Note: the PDK is modified. The flow below ran on IHP SG13G2 with a modified .lib file, in which the cells' delays, pin capacitances and power were randomly rescaled. The results are therefore not those of the original IHP SG13G2. The other PDK files (.lef, .gds, wire RC) are unchanged.

===== src/rtl/seq_signmag_divider_pkg.sv =====
// Shared types and constants for the sign-magnitude divider: FSM states,
// default widths, sign-bit helper and 7-segment glyphs.
package seq_signmag_divider_pkg;

    localparam int DIVIDEND_W_DFLT = 8;
    localparam int DIVISOR_W_DFLT  = 4;

    typedef enum logic [1:0] {
        ST_IDLE = 2'd0,
        ST_CALC = 2'd1,
        ST_DONE = 2'd2
    } state_t;

    // Segment order {g,f,e,d,c,b,a}, active high.
    localparam logic [6:0] SEG_BLANK = 7'b0000000;
    localparam logic [6:0] SEG_ERROR = 7'b1111001;

    // Operands are {sign, magnitude}, so the sign sits just above the magnitude.
    function automatic int sign_idx(input int mag_w);
        return mag_w;
    endfunction

endpackage


===== src/rtl/signmag_div_core.sv =====
// Restoring shift/subtract datapath: one quotient bit per step, MSB first,
// with the iteration counter that flags the final step.
module signmag_div_core #(
    parameter int DIVIDEND_W = 8,
    parameter int DIVISOR_W  = 4
) (
    input  logic                  clk,
    input  logic                  reset_n,
    input  logic                  i_load,
    input  logic                  i_step,
    input  logic [DIVIDEND_W-1:0] i_dividend,
    input  logic [DIVISOR_W-1:0]  i_divisor,
    output logic                  o_last,
    output logic [DIVIDEND_W-1:0] o_quot_nxt,
    output logic [DIVISOR_W-1:0]  o_rem_nxt
);

    localparam int CW = (DIVIDEND_W > 1) ? $clog2(DIVIDEND_W) : 1;

    logic [DIVIDEND_W-1:0] r_dvd;
    logic [DIVISOR_W-1:0]  r_div;
    logic [DIVISOR_W-1:0]  r_part;
    logic [DIVIDEND_W-1:0] r_quot;
    logic [CW-1:0]         r_cnt;

    logic [DIVISOR_W:0]    w_shift;
    logic                  w_ge;
    logic [DIVISOR_W-1:0]  w_diff;
    logic [DIVISOR_W-1:0]  w_part_nxt;

    // The partial stays below the divisor, so after the subtract it fits in DIVISOR_W bits.
    assign w_shift    = {r_part, r_dvd[DIVIDEND_W-1]};
    assign w_ge       = (w_shift >= {1'b0, r_div});
    assign w_diff     = w_shift[DIVISOR_W-1:0] - r_div;
    assign w_part_nxt = w_ge ? w_diff : w_shift[DIVISOR_W-1:0];

    assign o_quot_nxt = {r_quot[DIVIDEND_W-2:0], w_ge};
    assign o_rem_nxt  = w_part_nxt;
    assign o_last     = (r_cnt == CW'(DIVIDEND_W - 1));

    always_ff @(posedge clk or negedge reset_n) begin
        if (!reset_n) begin
            r_dvd  <= '0;
            r_div  <= '0;
            r_part <= '0;
            r_quot <= '0;
            r_cnt  <= '0;
        end else if (i_load) begin
            r_dvd  <= i_dividend;
            r_div  <= i_divisor;
            r_part <= '0;
            r_quot <= '0;
            r_cnt  <= '0;
        end else if (i_step) begin
            r_dvd  <= {r_dvd[DIVIDEND_W-2:0], 1'b0};
            r_part <= w_part_nxt;
            r_quot <= o_quot_nxt;
            r_cnt  <= r_cnt + CW'(1);
        end
    end

endmodule


===== src/rtl/seq_signmag_divider.sv =====
// Sequential sign-magnitude divider top: FSM, sign handling and result registers.
// Optional display decode is enabled with `define DIVIDER_DISPLAY_EN.
module seq_signmag_divider
    import seq_signmag_divider_pkg::*;
#(
    parameter int DIVIDEND_W = DIVIDEND_W_DFLT,
    parameter int DIVISOR_W  = DIVISOR_W_DFLT
) (
    input  logic                  clk,
    input  logic                  reset_n,
    input  logic                  start,
    input  logic [DIVIDEND_W:0]   dividend,
    input  logic [DIVISOR_W:0]    divisor,
    output logic                  busy,
    output logic                  done,
    output logic                  div_zero,
    output logic [DIVIDEND_W-1:0] quotient,
    output logic                  q_sign,
    output logic [DIVISOR_W-1:0]  remainder,
    output logic                  r_sign,
    output logic [1:0]            dbg_state
`ifdef DIVIDER_DISPLAY_EN
    ,
    output logic [6:0]            display0,
    output logic [6:0]            display1,
    output logic [6:0]            display2,
    output logic [6:0]            display3,
    output logic [6:0]            display4,
    output logic [6:0]            display5
`endif
);

    // Handshake: start is taken only when sampled high in IDLE; any other start
    // is dropped. done is a single-cycle pulse and results stay valid until the next accept.
    state_t r_state;
    state_t w_state_nxt;

    logic                  r_a_sign;
    logic                  r_b_sign;
    logic                  r_div_zero;
    logic [DIVIDEND_W-1:0] r_quot;
    logic                  r_qs;
    logic [DIVISOR_W-1:0]  r_rem;
    logic                  r_rs;

    logic                  w_accept;
    logic                  w_b_zero;
    logic                  w_calc;
    logic                  w_last;
    logic [DIVIDEND_W-1:0] w_quot_nxt;
    logic [DIVISOR_W-1:0]  w_rem_nxt;

    assign w_accept = (r_state == ST_IDLE) && start;
    assign w_b_zero = (divisor[DIVISOR_W-1:0] == '0);
    assign w_calc   = (r_state == ST_CALC);

    signmag_div_core #(
        .DIVIDEND_W (DIVIDEND_W),
        .DIVISOR_W  (DIVISOR_W)
    ) u_core (
        .clk        (clk),
        .reset_n    (reset_n),
        .i_load     (w_accept),
        .i_step     (w_calc),
        .i_dividend (dividend[DIVIDEND_W-1:0]),
        .i_divisor  (divisor[DIVISOR_W-1:0]),
        .o_last     (w_last),
        .o_quot_nxt (w_quot_nxt),
        .o_rem_nxt  (w_rem_nxt)
    );

    always_ff @(posedge clk or negedge reset_n) begin
        if (!reset_n) r_state <= ST_IDLE;
        else          r_state <= w_state_nxt;
    end

    always_comb begin
        w_state_nxt = r_state;
        case (r_state)
            ST_IDLE: if (start) w_state_nxt = w_b_zero ? ST_DONE : ST_CALC;
            ST_CALC: if (w_last) w_state_nxt = ST_DONE;
            ST_DONE: w_state_nxt = ST_IDLE;
            default: w_state_nxt = ST_IDLE;
        endcase
    end

    always_comb begin
        busy = (r_state == ST_CALC);
        done = (r_state == ST_DONE);
    end

    // Results are written on the final iteration so they never move during CALC.
    always_ff @(posedge clk or negedge reset_n) begin
        if (!reset_n) begin
            r_a_sign   <= 1'b0;
            r_b_sign   <= 1'b0;
            r_div_zero <= 1'b0;
            r_quot     <= '0;
            r_qs       <= 1'b0;
            r_rem      <= '0;
            r_rs       <= 1'b0;
        end else if (w_accept) begin
            r_a_sign   <= dividend[sign_idx(DIVIDEND_W)];
            r_b_sign   <= divisor[sign_idx(DIVISOR_W)];
            r_div_zero <= w_b_zero;
            if (w_b_zero) begin
                r_quot <= '1;
                r_rem  <= '0;
                r_qs   <= 1'b0;
                r_rs   <= 1'b0;
            end
        end else if (w_calc && w_last) begin
            r_quot <= w_quot_nxt;
            r_rem  <= w_rem_nxt;
            r_qs   <= (r_a_sign ^ r_b_sign) && (w_quot_nxt != '0);
            r_rs   <= r_a_sign && (w_rem_nxt != '0);
        end
    end

    assign div_zero  = r_div_zero;
    assign quotient  = r_quot;
    assign q_sign    = r_qs;
    assign remainder = r_rem;
    assign r_sign    = r_rs;
    assign dbg_state = r_state;

`ifdef DIVIDER_DISPLAY_EN
    BinaryTo7Segment u_seg0 (.i_bin(r_quot[3:0]), .o_seg(display0));
    BinaryTo7Segment u_seg1 (.i_bin(r_quot[7:4]), .o_seg(display1));
    BinaryTo7Segment u_seg2 (.i_bin(r_rem[3:0]),  .o_seg(display2));
    SignDisplay      u_sgn3 (.i_sign(r_qs),       .o_seg(display3));
    SignDisplay      u_sgn4 (.i_sign(r_rs),       .o_seg(display4));
    assign display5 = r_div_zero ? SEG_ERROR : SEG_BLANK;
`endif

endmodule


===== config.mk =====
export PLATFORM = ihp-sg13g2
export DESIGN_NAME = seq_signmag_divider
export DESIGN_NICKNAME = d
export VERILOG_FILES = /design/src/rtl/seq_signmag_divider_pkg.sv /design/src/rtl/signmag_div_core.sv /design/src/rtl/seq_signmag_divider.sv
export SDC_FILE = /design/constraint.sdc
export NUM_CORES = 1
export LEC_CHECK = 0
export ABC_AREA = 1
export BUFFER_PORTS_ARGS = -buffer_cell sg13g2_buf_2
export CORE_ASPECT_RATIO = 0.6
export CORE_UTILIZATION = 50
export DETAILED_ROUTE_END_ITERATION = 8
export LIB_FILES = /design/modified/sg13g2_stdcell_typ_1p20V_25C.lib
export PLACE_DENSITY = 0.77
export REMOVE_ABC_BUFFERS = 1
export SYNTH_ARGS = -nofsm -noshare
export SYNTH_HDL_FRONTEND = slang
export SYNTH_SLANG_ARGS = --single-unit

===== constraint.sdc =====
create_clock -name clk -period 1.7 [get_ports clk]
set_input_delay 0.17 -clock clk [delete_from_list [all_inputs] [get_ports clk]]
set_output_delay 0.17 -clock clk [all_outputs]
set_load 0.02 [all_outputs]

===== ihp-sg13g2_excerpts/config.mk =====
# Some lines of ihp-sg13g2/config.mk
# A value set with ?= is a default, which the design's own settings replace.
export DONT_USE_CELLS += \
sg13g2_lgcp_1 \
sg13g2_sighold \
sg13g2_slgcp_1 \
sg13g2_dfrbp_2
export IO_PLACER_V ?= Metal2
export IO_PLACER_H ?= Metal3
export CORE_MARGIN ?= 17.5
export PLACE_DENSITY ?= 0.65
export MIN_ROUTING_LAYER    ?= Metal2
export MAX_ROUTING_LAYER    ?= Metal5

===== ihp-sg13g2_excerpts/tech.lef =====
# Some lines of ihp-sg13g2/lef/sg13g2_tech.lef
LAYER Metal2
  TYPE ROUTING ;
  DIRECTION VERTICAL ;
  PITCH 0.48 ;
  WIDTH 0.20 ;
END Metal2
LAYER Metal3
  TYPE ROUTING ;
  DIRECTION HORIZONTAL ;
  PITCH 0.42 ;
  WIDTH 0.20 ;
END Metal3
LAYER Metal4
  TYPE ROUTING ;
  DIRECTION VERTICAL ;
  PITCH 0.48 ;
  WIDTH 0.20 ;
END Metal4
LAYER Metal5
  TYPE ROUTING ;
  DIRECTION HORIZONTAL ;
  PITCH 0.42 ;
  WIDTH 0.20 ;
END Metal5
# Some lines of ihp-sg13g2/lef/sg13g2_stdcell.lef
SITE CoreSite
  CLASS CORE ;
  SIZE 0.48 BY 3.78 ;
END CoreSite

===== ihp-sg13g2_excerpts/setRC.tcl =====
# Some lines of ihp-sg13g2/setRC.tcl
# kohm/um and pF/um, for estimates until the routed wires are extracted.
set_layer_rc -layer Metal2 -resistance 2.53519E-03 -capacitance 1.69121E-04
set_layer_rc -layer Metal3 -resistance 1.54329E-03 -capacitance 1.82832E-04
set_layer_rc -layer Metal4 -resistance 6.31424E-04 -capacitance 1.66454E-04
set_layer_rc -layer Metal5 -resistance 6.84051E-04 -capacitance 8.57431E-05
set_wire_rc -signal -resistance 2.07259E-03 -capacitance 1.73072E-04
set_wire_rc -clock -resistance 2.48603E-03 -capacitance 1.44812E-04

===== ihp-sg13g2_excerpts/modified/cells.lib =====
/* Modified .lib (not the original IHP SG13G2 values) */
/* An excerpt, not the whole library; the values are the modified ones that the flow read. It holds,
   for a selection of cell families, the type with the most total area after synthesis. Some cells
   of the worst setup path after synthesis are included. Some of that path's arcs have their delay
   table, with only the index points near the path's slews and loads. The other tables are samples,
   cut to their first index points. Everything else is left out. */
/* /design/modified/sg13g2_stdcell_typ_1p20V_25C.lib (modified) */
library (sg13g2_stdcell_typ_1p20V_25C) {
  delay_model : table_lookup;
  capacitive_load_unit (1,pf);
  leakage_power_unit : "1pW";
  time_unit : "1ns";
  voltage_unit : "1V";
  nom_voltage : 1.2;
  power_lut_template (POWER_7x7ds1) {
    variable_1 : input_transition_time;
    variable_2 : total_output_net_capacitance;
  }
  lu_table_template (TIMING_DELAY_7x7ds1) {
    variable_1 : input_net_transition;
    variable_2 : total_output_net_capacitance;
  }
  power_lut_template (passive_POWER_7x1ds1) {
    variable_1 : input_transition_time;
  }
  cell (sg13g2_a22oi_1) {
    area : 10.8486;
    cell_leakage_power : 163.861;
    pin (Y) {
      direction : "output";
      function : "!((A1*A2)+(B1*B2))";
      timing () {
        related_pin : "A1";
        timing_sense : negative_unate;
        timing_type : combinational;
        cell_rise (TIMING_DELAY_7x7ds1) {
          index_1 ("0.0186, 0.0966, 0.174");
          index_2 ("0.001, 0.0234");
          values ( \
            "0.0794907, 0.272758", \
            "0.120581, 0.321718", \
            "0.145016, 0.362471" \
          );
        }
      }
      internal_power () {
        related_pin : "B2";
        rise_power (POWER_7x7ds1) {
          index_1 ("0.0186, 0.0966");
          index_2 ("0.001, 0.0234");
          values ( \
            "0.00261978, 0.00286716", \
            "0.00235169, 0.00263824" \
          );
        }
      }
    }
    pin (A1) {
      direction : "input";
      capacitance : 0.00341397;
    }
    pin (A2) {
      direction : "input";
      capacitance : 0.00340526;
    }
    pin (B1) {
      direction : "input";
      capacitance : 0.00334166;
    }
    pin (B2) {
      direction : "input";
      capacitance : 0.00331693;
    }
  }
  cell (sg13g2_buf_2) {
    area : 9.072;
    cell_leakage_power : 132.528;
    pin (X) {
      direction : "output";
      function : "A";
      timing () {
        related_pin : "A";
        timing_sense : positive_unate;
        timing_type : combinational;
        cell_rise (TIMING_DELAY_7x7ds1) {
          index_1 ("0.0186, 0.0966");
          index_2 ("0.001, 0.0468, 0.078");
          values ( \
            "0.0790563, 0.177945, 0.239653", \
            "0.131847, 0.232259, 0.2939" \
          );
        }
      }
    }
    pin (A) {
      direction : "input";
      capacitance : 0.00288119;
    }
  }
  cell (sg13g2_dfrbpq_1) {
    area : 48.9888;
    cell_leakage_power : 362.466;
    pin (Q) {
      direction : "output";
      function : "IQ";
      timing () {
        related_pin : "CLK";
        timing_sense : non_unate;
        timing_type : rising_edge;
        cell_rise (TIMING_DELAY_7x7ds1) {
          index_1 ("0.0186, 0.0966, 0.174");
          index_2 ("0.001, 0.0234, 0.039");
          values ( \
            "0.234468, 0.332334, 0.397308", \
            "0.290824, 0.389553, 0.454701", \
            "0.329328, 0.427875, 0.493007" \
          );
        }
      }
    }
    pin (CLK) {
      direction : "input";
      capacitance : 0.00290816;
      internal_power () {
        rise_power (passive_POWER_7x1ds1) {
          index_1 ("0.0186, 0.0966");
          values ( \
            "0.00850604, 0.00820859" \
          );
        }
      }
    }
    pin (D) {
      direction : "input";
      capacitance : 0.0014906;
    }
    pin (RESET_B) {
      direction : "input";
      capacitance : 0.00534099;
    }
    ff (IQ,IQN) {
      clear : "RESET_B'";
      clocked_on : "CLK";
      next_state : "D";
    }
  }
  cell (sg13g2_inv_1) {
    area : 5.4432;
    cell_leakage_power : 42.2121;
    pin (Y) {
      direction : "output";
      function : "!(A)";
      internal_power () {
        related_pin : "A";
        rise_power (POWER_7x7ds1) {
          index_1 ("0.0186, 0.0966");
          index_2 ("0.001, 0.0234, 0.039");
          values ( \
            "0.00183723, 0.00236256, 0.00235534", \
            "0.00183668, 0.00207013, 0.00216289" \
          );
        }
      }
    }
    pin (A) {
      direction : "input";
      capacitance : 0.00324022;
    }
  }
  cell (sg13g2_inv_8) {
    area : 18.144;
    pin (Y) {
      direction : "output";
      function : "!(A)";
      timing () {
        related_pin : "A";
        timing_sense : negative_unate;
        timing_type : combinational;
        cell_fall (TIMING_DELAY_7x7ds1) {
          index_1 ("0.174, 0.3294");
          index_2 ("0.001, 0.1872");
          values ( \
            "0.0731802, 0.286962", \
            "0.0911386, 0.382937" \
          );
        }
      }
    }
    pin (A) {
      direction : "input";
      capacitance : 0.0253693;
    }
  }
  cell (sg13g2_nand2_2) {
    area : 10.8864;
    cell_leakage_power : 184.684;
    pin (Y) {
      direction : "output";
      function : "!(A*B)";
      timing () {
        related_pin : "A";
        timing_sense : negative_unate;
        timing_type : combinational;
        cell_rise (TIMING_DELAY_7x7ds1) {
          index_1 ("0.0186, 0.0966");
          index_2 ("0.001, 0.0468");
          values ( \
            "0.0408896, 0.173386", \
            "0.0779438, 0.258704" \
          );
        }
      }
    }
    pin (A) {
      direction : "input";
      capacitance : 0.00715727;
    }
    pin (B) {
      direction : "input";
      capacitance : 0.00731281;
    }
  }
  cell (sg13g2_nor2_1) {
    area : 7.2576;
    cell_leakage_power : 47.2664;
    pin (Y) {
      direction : "output";
      function : "!(A+B)";
    }
    pin (A) {
      direction : "input";
      capacitance : 0.00370963;
    }
    pin (B) {
      direction : "input";
      capacitance : 0.00356125;
    }
  }
  cell (sg13g2_nor2_2) {
    area : 10.8864;
    pin (Y) {
      direction : "output";
      function : "!(A+B)";
      timing () {
        related_pin : "B";
        timing_sense : negative_unate;
        timing_type : combinational;
        cell_fall (TIMING_DELAY_7x7ds1) {
          index_1 ("0.0186, 0.0966");
          index_2 ("0.001, 0.0234");
          values ( \
            "0.0223255, 0.0537998", \
            "0.0436556, 0.0983663" \
          );
        }
      }
    }
    pin (A) {
      direction : "input";
      capacitance : 0.00708005;
    }
    pin (B) {
      direction : "input";
      capacitance : 0.00683727;
    }
  }
  cell (sg13g2_nor2b_2) {
    area : 12.7008;
    pin (Y) {
      direction : "output";
      function : "!(A+!B_N)";
      timing () {
        related_pin : "A";
        timing_sense : negative_unate;
        timing_type : combinational;
        cell_fall (TIMING_DELAY_7x7ds1) {
          index_1 ("0.0186, 0.0966, 0.174, 0.3294");
          index_2 ("0.001, 0.0468, 0.078");
          values ( \
            "0.022659, 0.0861194, 0.126889", \
            "0.0444039, 0.138326, 0.182411", \
            "0.0558461, 0.177585, 0.229105", \
            "0.0699131, 0.236451, 0.302183" \
          );
        }
      }
    }
    pin (A) {
      direction : "input";
      capacitance : 0.00691941;
    }
    pin (B_N) {
      direction : "input";
      capacitance : 0.00327017;
    }
  }
  cell (sg13g2_nor3_2) {
    area : 16.3296;
    pin (Y) {
      direction : "output";
      function : "!(A+B+C)";
      timing () {
        related_pin : "C";
        timing_sense : negative_unate;
        timing_type : combinational;
        cell_rise (TIMING_DELAY_7x7ds1) {
          index_1 ("0.0186, 0.0966, 0.174");
          index_2 ("0.001, 0.0468, 0.078");
          values ( \
            "0.0523166, 0.286484, 0.441558", \
            "0.078566, 0.319608, 0.475492", \
            "0.0946839, 0.354196, 0.510015" \
          );
        }
      }
    }
    pin (A) {
      direction : "input";
      capacitance : 0.00702682;
    }
    pin (B) {
      direction : "input";
      capacitance : 0.0070172;
    }
    pin (C) {
      direction : "input";
      capacitance : 0.00679766;
    }
  }
  cell (sg13g2_o21ai_1) {
    area : 9.072;
    cell_leakage_power : 103.845;
    pin (Y) {
      direction : "output";
      function : "!((A1+A2)*B1)";
      timing () {
        related_pin : "A1";
        timing_sense : negative_unate;
        timing_type : combinational;
        cell_rise (TIMING_DELAY_7x7ds1) {
          index_1 ("0.0186, 0.0966");
          index_2 ("0.001, 0.0234");
          values ( \
            "0.132346, 0.442781", \
            "0.18879, 0.506943" \
          );
        }
      }
    }
    pin (A1) {
      direction : "input";
      capacitance : 0.00441673;
    }
    pin (A2) {
      direction : "input";
      capacitance : 0.00437619;
    }
    pin (B1) {
      direction : "input";
      capacitance : 0.00420462;
    }
  }
  cell (sg13g2_xor2_1) {
    area : 14.5152;
    cell_leakage_power : 221.78;
    pin (X) {
      direction : "output";
      function : "(A^B)";
      timing () {
        related_pin : "A";
        timing_sense : non_unate;
        timing_type : combinational;
        cell_rise (TIMING_DELAY_7x7ds1) {
          index_1 ("0.0186, 0.0966");
          index_2 ("0.001, 0.0234");
          values ( \
            "0.101009, 0.327947", \
            "0.150224, 0.384879" \
          );
        }
      }
    }
    pin (A) {
      direction : "input";
      capacitance : 0.0063198;
    }
    pin (B) {
      direction : "input";
      capacitance : 0.00564917;
    }
  }
}

# results with the modified .lib
Yosys cells after proc, flatten, opt, wreduce, memory -nomap -nowiden
Cells that the tools add are included.

Register bits after elaboration: 45. Latch bits: 0. Memory bits (writable): 0. ROM bits: 0. Bits of input ports: 17. Output and inout port bits: 19. Logic and storage cells: 59. Memories kept: 0.

Add/sub/neg operators: 2. $mul: 0. Div/mod/pow operators: 0. Order comparisons: 1. Equal/unequal tests: 6. Shift-type cells: 0. Mux-type cells: 24. Bitwise operators: 1. Reduce and logical (&&, ||, !) cells: 12.

Operators by type and width (number): 8-bit 2-to-1 mux (5); 4-bit 2-to-1 mux (6); 7-bit 2-to-1 mux (2); 8-bit nonzero test (1); 2-bit 2-to-1 mux (3); 3-bit 2-to-1 mux (2); 5-bit by 4-bit >= comparator with 1-bit output (1); 1-bit 2-to-1 mux (5); 1-bit logical AND (4); 4-bit logical NOT (1); 2-bit inequality test (second input constant) (2); 2-bit one-hot mux with 2 select lines (1); 2-bit AND reduction (2); 2-bit nonzero test (2); 4-bit nonzero test (1); 4-bit subtractor (1); 3-bit by 1-bit adder with 3-bit output (second input constant) (1); 3-bit == test (second input constant) (1); 2-bit by 1-bit == test with 1-bit output (second input constant) (1); 2-bit == test (second input constant) (1); 2-bit logical NOT (1); 2-bit by 1-bit inequality test with 1-bit output (second input constant) (1); 1-bit bitwise XOR (1).

Depth between registers and ports, before layout
Word-level depth: 6. Gate-level depth with buffers: 17.

Hierarchy
From an unflattened synthesis, not the netlist that was laid out.

Cells, all modules: 254. Area total of the unflattened synthesis: 3956.6 µm².

Modules (own cells, without submodules): signmag_div_core (times used 1, cells an instance 142, area an instance 2281.9 µm², seq. area each 1273.7 µm²); seq_signmag_divider (times used 1, cells an instance 112, area an instance 1674.7 µm², seq. area each 930.8 µm²).

Worst setup path before layout
Ideal clock, no wire load.

Path kind: register to register. Start point: reg u_core.r_part[0]. End point: reg r_rs, in the netlist r_sign. Setup time: 0.181 ns. Arrival time: 1.566 ns. Required time: 1.519 ns. Setup slack: -0.047 ns. Cell stages (with the launch flop): 17. Period minus slack after synthesis: 1.747 ns. Path through: dfrbpq_1 > inv_8 > nor2_1 > inv_1 > nor2b_2 > nor2b_2 > nor2b_2 > nor2b_2 > nor2b_2 > nor2b_2 > nor2_2 > nor2_2 > inv_2 > nor3_2 > nor2b_2 > nor2b_2 > inv_2.

Cells in the longest elaborated chain, start to end: 6. Elaborated cells between the ends (all ways): 7. Classes of those cells: 1 x add/sub; 1 x order compare; 3 x mux; 2 x reduce/logical.

RTL lines: start: declaration (RTL line signmag_div_core.sv:22) `logic [DIVISOR_W-1:0] r_part;`; start signal: assignment (RTL line signmag_div_core.sv:56) `r_part <= w_part_nxt;`; 4-bit subtractor / 5-bit by 4-bit >= comparator with 1-bit output (equally long branches) (RTL line signmag_div_core.sv:34, signmag_div_core.sv:33); 4-bit 2-to-1 mux (*) (RTL line signmag_div_core.sv:35) `assign w_part_nxt = w_ge ? w_diff : w_shift[DIVISOR_W-1:0];`; 4-bit nonzero test (*) (RTL line seq_signmag_divider.sv:116) `r_rs <= r_a_sign && (w_rem_nxt != '0);`; 1-bit logical AND (*) (RTL line seq_signmag_divider.sv:116); 1-bit 2-to-1 mux (*) (RTL line seq_signmag_divider.sv:112) `end else if (w_calc && w_last) begin`; 1-bit 2-to-1 mux (*) (RTL line seq_signmag_divider.sv:102) `end else if (w_accept) begin`; end signal: assignment (RTL line seq_signmag_divider.sv:116); end: declaration (RTL line seq_signmag_divider.sv:44) `logic r_rs;`.

Mark *: on every way between the ends. The rest lies on a longest branch, timed or not. The select of a mux whose other input is x is not followed. A chain may end at the register's enable or synchronous reset.

Worst setup path in the final report
Same ends and word-level chain as after synthesis.

The excerpt's cells in the synthesized netlist
Cells by type: dfrbpq_1 (number 45, area of all instances 2204.5 µm²); a22oi_1 (number 34, area of all instances 368.9 µm²); inv_1 (number 58, area of all instances 315.7 µm²); nor2_1 (number 18, area of all instances 130.6 µm²); nor2_2 (number 11, area of all instances 119.8 µm²); nor2b_2 (number 9, area of all instances 114.3 µm²); o21ai_1 (number 7, area of all instances 63.5 µm²); xor2_1 (number 3, area of all instances 43.5 µm²); buf_2 (number 4, area of all instances 36.3 µm²); nor3_2 (number 2, area of all instances 32.7 µm²); nand2_2 (number 2, area of all instances 21.8 µm²); inv_8 (number 1, area of all instances 18.1 µm²); types not in the excerpt (12) (number 34, area of all instances 323.0 µm²); total (number 228, area of all instances 3792.6 µm²).

Slew, load and delay along the worst setup path after synthesis
Ideal clock, no wire load.

Path kind: register to register. Clock arrival at the launching flip-flop: 0.0000 ns.

Arc by arc: dfrbpq_1 (arc CLK to Q, transitions rise to rise, slew at the input 0.0000 ns, fanout 3, load capacitance 0.0329 pF, cell delay 0.3581 ns, output arrival 0.3581 ns); inv_8 (arc A to Y, transitions rise to fall, slew at the input 0.2115 ns, fanout 3, load capacitance 0.0166 pF, cell delay 0.0971 ns, output arrival 0.4552 ns); nor2_1 (arc B to Y, transitions fall to rise, slew at the input 0.0744 ns, fanout 1, load capacitance 0.0033 pF, cell delay 0.0749 ns, output arrival 0.5301 ns); inv_1 (arc A to Y, transitions rise to fall, slew at the input 0.0641 ns, fanout 1, load capacitance 0.0032 pF, cell delay 0.0720 ns, output arrival 0.6020 ns); nor2b_2 (arc B_N to Y, transitions fall to fall, slew at the input 0.0478 ns, fanout 2, load capacitance 0.0123 pF, cell delay 0.1115 ns, output arrival 0.7135 ns); nor2b_2 (arc A to Y, transitions fall to rise, slew at the input 0.0422 ns, fanout 2, load capacitance 0.0107 pF, cell delay 0.0756 ns, output arrival 0.7891 ns); nor2b_2 (arc A to Y, transitions rise to fall, slew at the input 0.0742 ns, fanout 1, load capacitance 0.0067 pF, cell delay 0.0488 ns, output arrival 0.8379 ns); nor2b_2 (arc A to Y, transitions fall to rise, slew at the input 0.0331 ns, fanout 3, load capacitance 0.0144 pF, cell delay 0.0849 ns, output arrival 0.9228 ns); nor2b_2 (arc A to Y, transitions rise to fall, slew at the input 0.0894 ns, fanout 7, load capacitance 0.0364 pF, cell delay 0.1128 ns, output arrival 1.0356 ns); nor2b_2 (arc A to Y, transitions fall to rise, slew at the input 0.0856 ns, fanout 1, load capacitance 0.0070 pF, cell delay 0.0768 ns, output arrival 1.1124 ns); nor2_2 (arc B to Y, transitions rise to fall, slew at the input 0.0665 ns, fanout 3, load capacitance 0.0132 pF, cell delay 0.0602 ns, output arrival 1.1726 ns); nor2_2 (arc B to Y, transitions fall to rise, slew at the input 0.0637 ns, fanout 1, load capacitance 0.0065 pF, cell delay 0.0697 ns, output arrival 1.2423 ns); inv_2 (arc A to Y, transitions rise to fall, slew at the input 0.0596 ns, fanout 1, load capacitance 0.0066 pF, cell delay 0.0655 ns, output arrival 1.3078 ns); nor3_2 (arc C to Y, transitions fall to rise, slew at the input 0.0442 ns, fanout 1, load capacitance 0.0071 pF, cell delay 0.0925 ns, output arrival 1.4003 ns); nor2b_2 (arc A to Y, transitions rise to fall, slew at the input 0.1015 ns, fanout 1, load capacitance 0.0067 pF, cell delay 0.0571 ns, output arrival 1.4574 ns); nor2b_2 (arc A to Y, transitions fall to rise, slew at the input 0.0378 ns, fanout 1, load capacitance 0.0065 pF, cell delay 0.0595 ns, output arrival 1.5169 ns); inv_2 (arc A to Y, transitions rise to fall, slew at the input 0.0545 ns, fanout 1, load capacitance 0.0015 pF, cell delay 0.0488 ns, output arrival 1.5657 ns).

Arrival time: 1.5657 ns. Required time: 1.5187 ns. Setup slack: -0.0470 ns.

# results with the modified .lib
==> results.py <==
metrics = {
    "synthesis": {
        "post_synthesis_register_bit_count": 45,
        "cell_area_after_synthesis_sq_mm": 0.00379,
        "mapped_avg_cell_area_sq_um": 16.6,
        "yosys.cell_types.count": 24,
        "yosysWarningCount": 1,
        "netlist.top_cell.by_area": "dfrbpq_1",
        "synth.most_common_cell": "inv_1",
        "netlist_instances": 228,
        "synth_seq_area_share_pct": 58.1,
        "top_post_synthesis_cells_by_area": "dfrbpq_1, a22oi_1, inv_1",
        "synth_common_cells": "inv_1, dfrbpq_1, a22oi_1, nor2_1, nor2_2",
        "synth_largest_type_area_fraction_pct": 58.1,
        "dominantRegCellSynth": "dfrbpq_1",
    },
    "cts": {
        "cts_clock_pin_slew_for_the_worst_setup_and_hold_paths_ns": 0.06,
        "numCtsBuffers": 9,
        "ctsLongestPathBuffers": 2,
        "cts.htree.levels": 3,
        "cts_num_sinks": 45,
        "tritoncts": "done",
        "cts_hold_buffers": 0,
        "worst_skew_pair.late_latency_ns": 0.35,
        "clk_root_buffer_cell": "buf_4",
    },
    "final_layout": {
        "finish.utilization_pct": 64.6,
        "n_antenna_cell": 0,
        "post_route_cells_drive_above_1_share_pct": 34.0,
        "final_nets": 331,
        "filler_cell_count": 376,
        "area_overhead_vs_synth_pct": 22.3,
        "post_layout_instance_count_excluding_filler_cells": 315,
    },
    "sta": {
        "final-setup-viol-count": 11,
        "slew_violations": 0,
        "grt_setup_unrepaired": "yes",
        "final.setup.tns_ns": -0.890,
        "period_minus_slack_ns": 1.84,
        "fmax_mhz": 544,
        "finalClockSkew_ns": 0.0113,
        "worst_slew_margin_rel_pct": 88.2,
        "tightest_pin_transition_ns": 0.295,
        "hold_ws_ns": 0.0829,
        "timing.final.crit_share_pct": 108,
        "pins_over_their_fanout_limit": 0,
        "hold_viol_final": 0,
        "final_critical_path_setup_slack_ns": -0.138,
    },
    "global_routing": {
        "grt_first_pass_wirelength_microns": 10600,
        "initial_antenna_violation_count": 0,
        "grt_start_max_net_pins": 9,
        "grt_pass1_vias": 1806,
        "grt_usage_pct": 6.31,
        "gr-total-overflow": 0,
    },
    "floorplan": {
        "io_pins": 36,
        "floorplan.tapcells": 0,
        "floorplan.initialDensity_pct": 52.8,
        "fp.coreArea_sq_mm": 0.00719,
        "num_rows": 17,
        "chipHeight_microns": 102,
        "floorplan.die_area_sq_mm": 0.0151,
        "die_w_microns": 147,
    },
    "placed_design": {
        "gp_congestion": 0.493,
        "place_ws_ns": -0.226,
        "dpl.cell_count": 296,
        "numPortBuffers": 35,
        "place_hpwl_microns": 5150,
    },
    "detailed_routing": {
        "detail-route-antenna-nets": 0,
        "post_drt_wl_per_cell_microns": 20.7,
        "vias_per_cell": 5.33,
        "initialDrtViolationCount": 53,
        "routed-wl-metal4_microns": 79,
        "drc": 0,
        "firstDrtPassIters": 4,
        "detail_route.wirelength_microns": 6520,
        "vias": 1678,
        "drt-metal2-wl_microns": 3140,
        "metal3_length_microns": 3300,
    },
    "worst_setup_path": {
        "crit-reg2reg-capture": "r_sign",
        "ff2ff_path_depth": 16,
        "r2r_setup_slack_ns": -0.14,
        "timing.critical_path.from_type": "register",
        "setup.worst_path.end_class": "register",
        "worstPathMaxFanout": 7,
        "crit-reg2reg-launch": "u_core.r_part[0]",
        "cp-endpoint": "r_sign",
        "criticalPathCategory": "register to register",
        "worstSetupStartpoint": "u_core.r_part[0]",
        "worstPathRequired_ns": 1.88,
        "cp.arrival_ns": 2.02,
    },
    "hold_path": {
        "min_path_type": "input port to register",
    },
    "power_and_ir_drop": {
        "netSwitchingFraction_pct": 37.4,
        "p_seq_share_pct": 45.0,
        "power.ir.vdd_worst_mv": 12.7,
        "total_leakage_power_nw": 160,
        "internal_power_mw": 2.50,
        "pwr-share-comb_pct": 45.0,
        "power-per-cell-area_mw_per_mm2": 862,
        "power.share.clock_pct": 10.0,
        "net-switching-power_mw": 1.50,
    },
    "outcome": {
        "status": "complete, but fails checks",
        "violations": "setup timing",
    },
    "run": {
        "max_cap_viols": 0,
    },
}
[worst min-delay path by stage]
| stage | start | endpoint | slack [ns] | depth (start not counted) |
|---|---|---|---|---|
| after global routing | divisor[0] | u_core.r_div[0] | 0.04 | 3 |
| after detailed placement | divisor[0] | u_core.r_div[0] | 0.44 | 3 |
| final | divisor[0] | u_core.r_div[0] | 0.08 | 3 |
| after global placement | divisor[0] | u_core.r_div[0] | 0.45 | 3 |
| after floorplan | reset_n | dbg_state[0] | 0.32 | 0 |
| after CTS | divisor[0] | u_core.r_div[0] | 0.06 | 3 |
[layer usage]
layer	part of all wire, %	GRT usage [%]	vias up
Metal1	-	-	931
Metal2	48	13.1	728
Metal3	51	12.2	19
Metal4	1.2	0	0
Metal5	0	0	-
[per-stage QoR]
step / power, mW / area (sq um)
2_1_floorplan: 2.92 / 3740
3_3_place_gp: 3.44 / 4370
3_5_place_dp: 3.50 / 4370
4_1_cts: 3.94 / 4560
5_1_grt: 4.31 / 4640
6_report: 4.00 / 4640
[critical path, stage by stage (launching register included)]
cell and delay, ns:
dfrbpq_2 0.35, inv_8 0.08, nor2b_2 0.05, nor2_2 0.08, nor2_2 0.05, nor2b_2 0.09
nor2b_2 0.07, nor2b_2 0.07, nor2b_2 0.06, nor2b_2 0.22, nor2_2 0.09, nor2_2 0.08
nor2_2 0.07, nor3_2 0.14, nor2b_2 0.06, nor2b_2 0.06, inv_2 0.05
[placed cells by master (no fill, tap or decap), drive strengths merged]
cell	Yosys	routed
a21oi	11	11
a22oi	34	34
buf	6	90
dfrbpq	45	45
inv	65	68
nand2	3	3
nand3	1	1
nand4	1	1
nor2	29	29
nor2b	12	12
nor3	8	8
nor4	1	1
o21ai	7	7
xnor2	2	2
xor2	3	3
[power by group through the flow]
stage | clock network (mW) | registers [mW] | logic [mW]
after global routing | 0.455 | 1.84 | 2.02
after floorplan | 0 | 1.86 | 1.07
final | 0.400 | 1.80 | 1.80
after CTS | 0.416 | 1.79 | 1.73
after global placement | 0 | 1.79 | 1.64
after detailed placement | 0 | 1.80 | 1.69
[area by class of cell]
type,count,area (sq um),share of cell area [%]
flip-flops and latches,45,2220,47.8
multi-input cells,112,1180,25.5
clock inverters,3,16.3,0.352
inverters,65,392,8.45
clock buffers,9,131,2.82
repair buffers,81,700,15.1
[flip-flops by register name, summed over array words and instances, names as in the netlist]
signal         flops
dbg_state          2
u_core.r_cnt       3
u_core.r_part      4
u_core.r_quot      7
r_a_sign           1
r_sign             1
u_core.r_div       4
quotient           8
remainder          4
r_b_sign           1
q_sign             1
div_zero           1
u_core.r_dvd       8
[what timing repair did]
action	CTS	global route
resized for setup	4	20
pin swaps	3	6
setup endpoints to repair	17	35
setup buffers	4	3
[logic make-up (layout without fill, tap and decap cells)]
kind of cell           after synthesis  in the layout  synth area share [%]
buffers and inverters               71            158                  11.6
AND/OR/NAND/NOR                     55             55                  14.2
AO/OA/AOI/OAI                       52             52                  14.2
flip-flops                          45             45                  58.1
XOR/XNOR                             5              5                  1.91
Note: power is estimated with default switching activity, not from simulation.
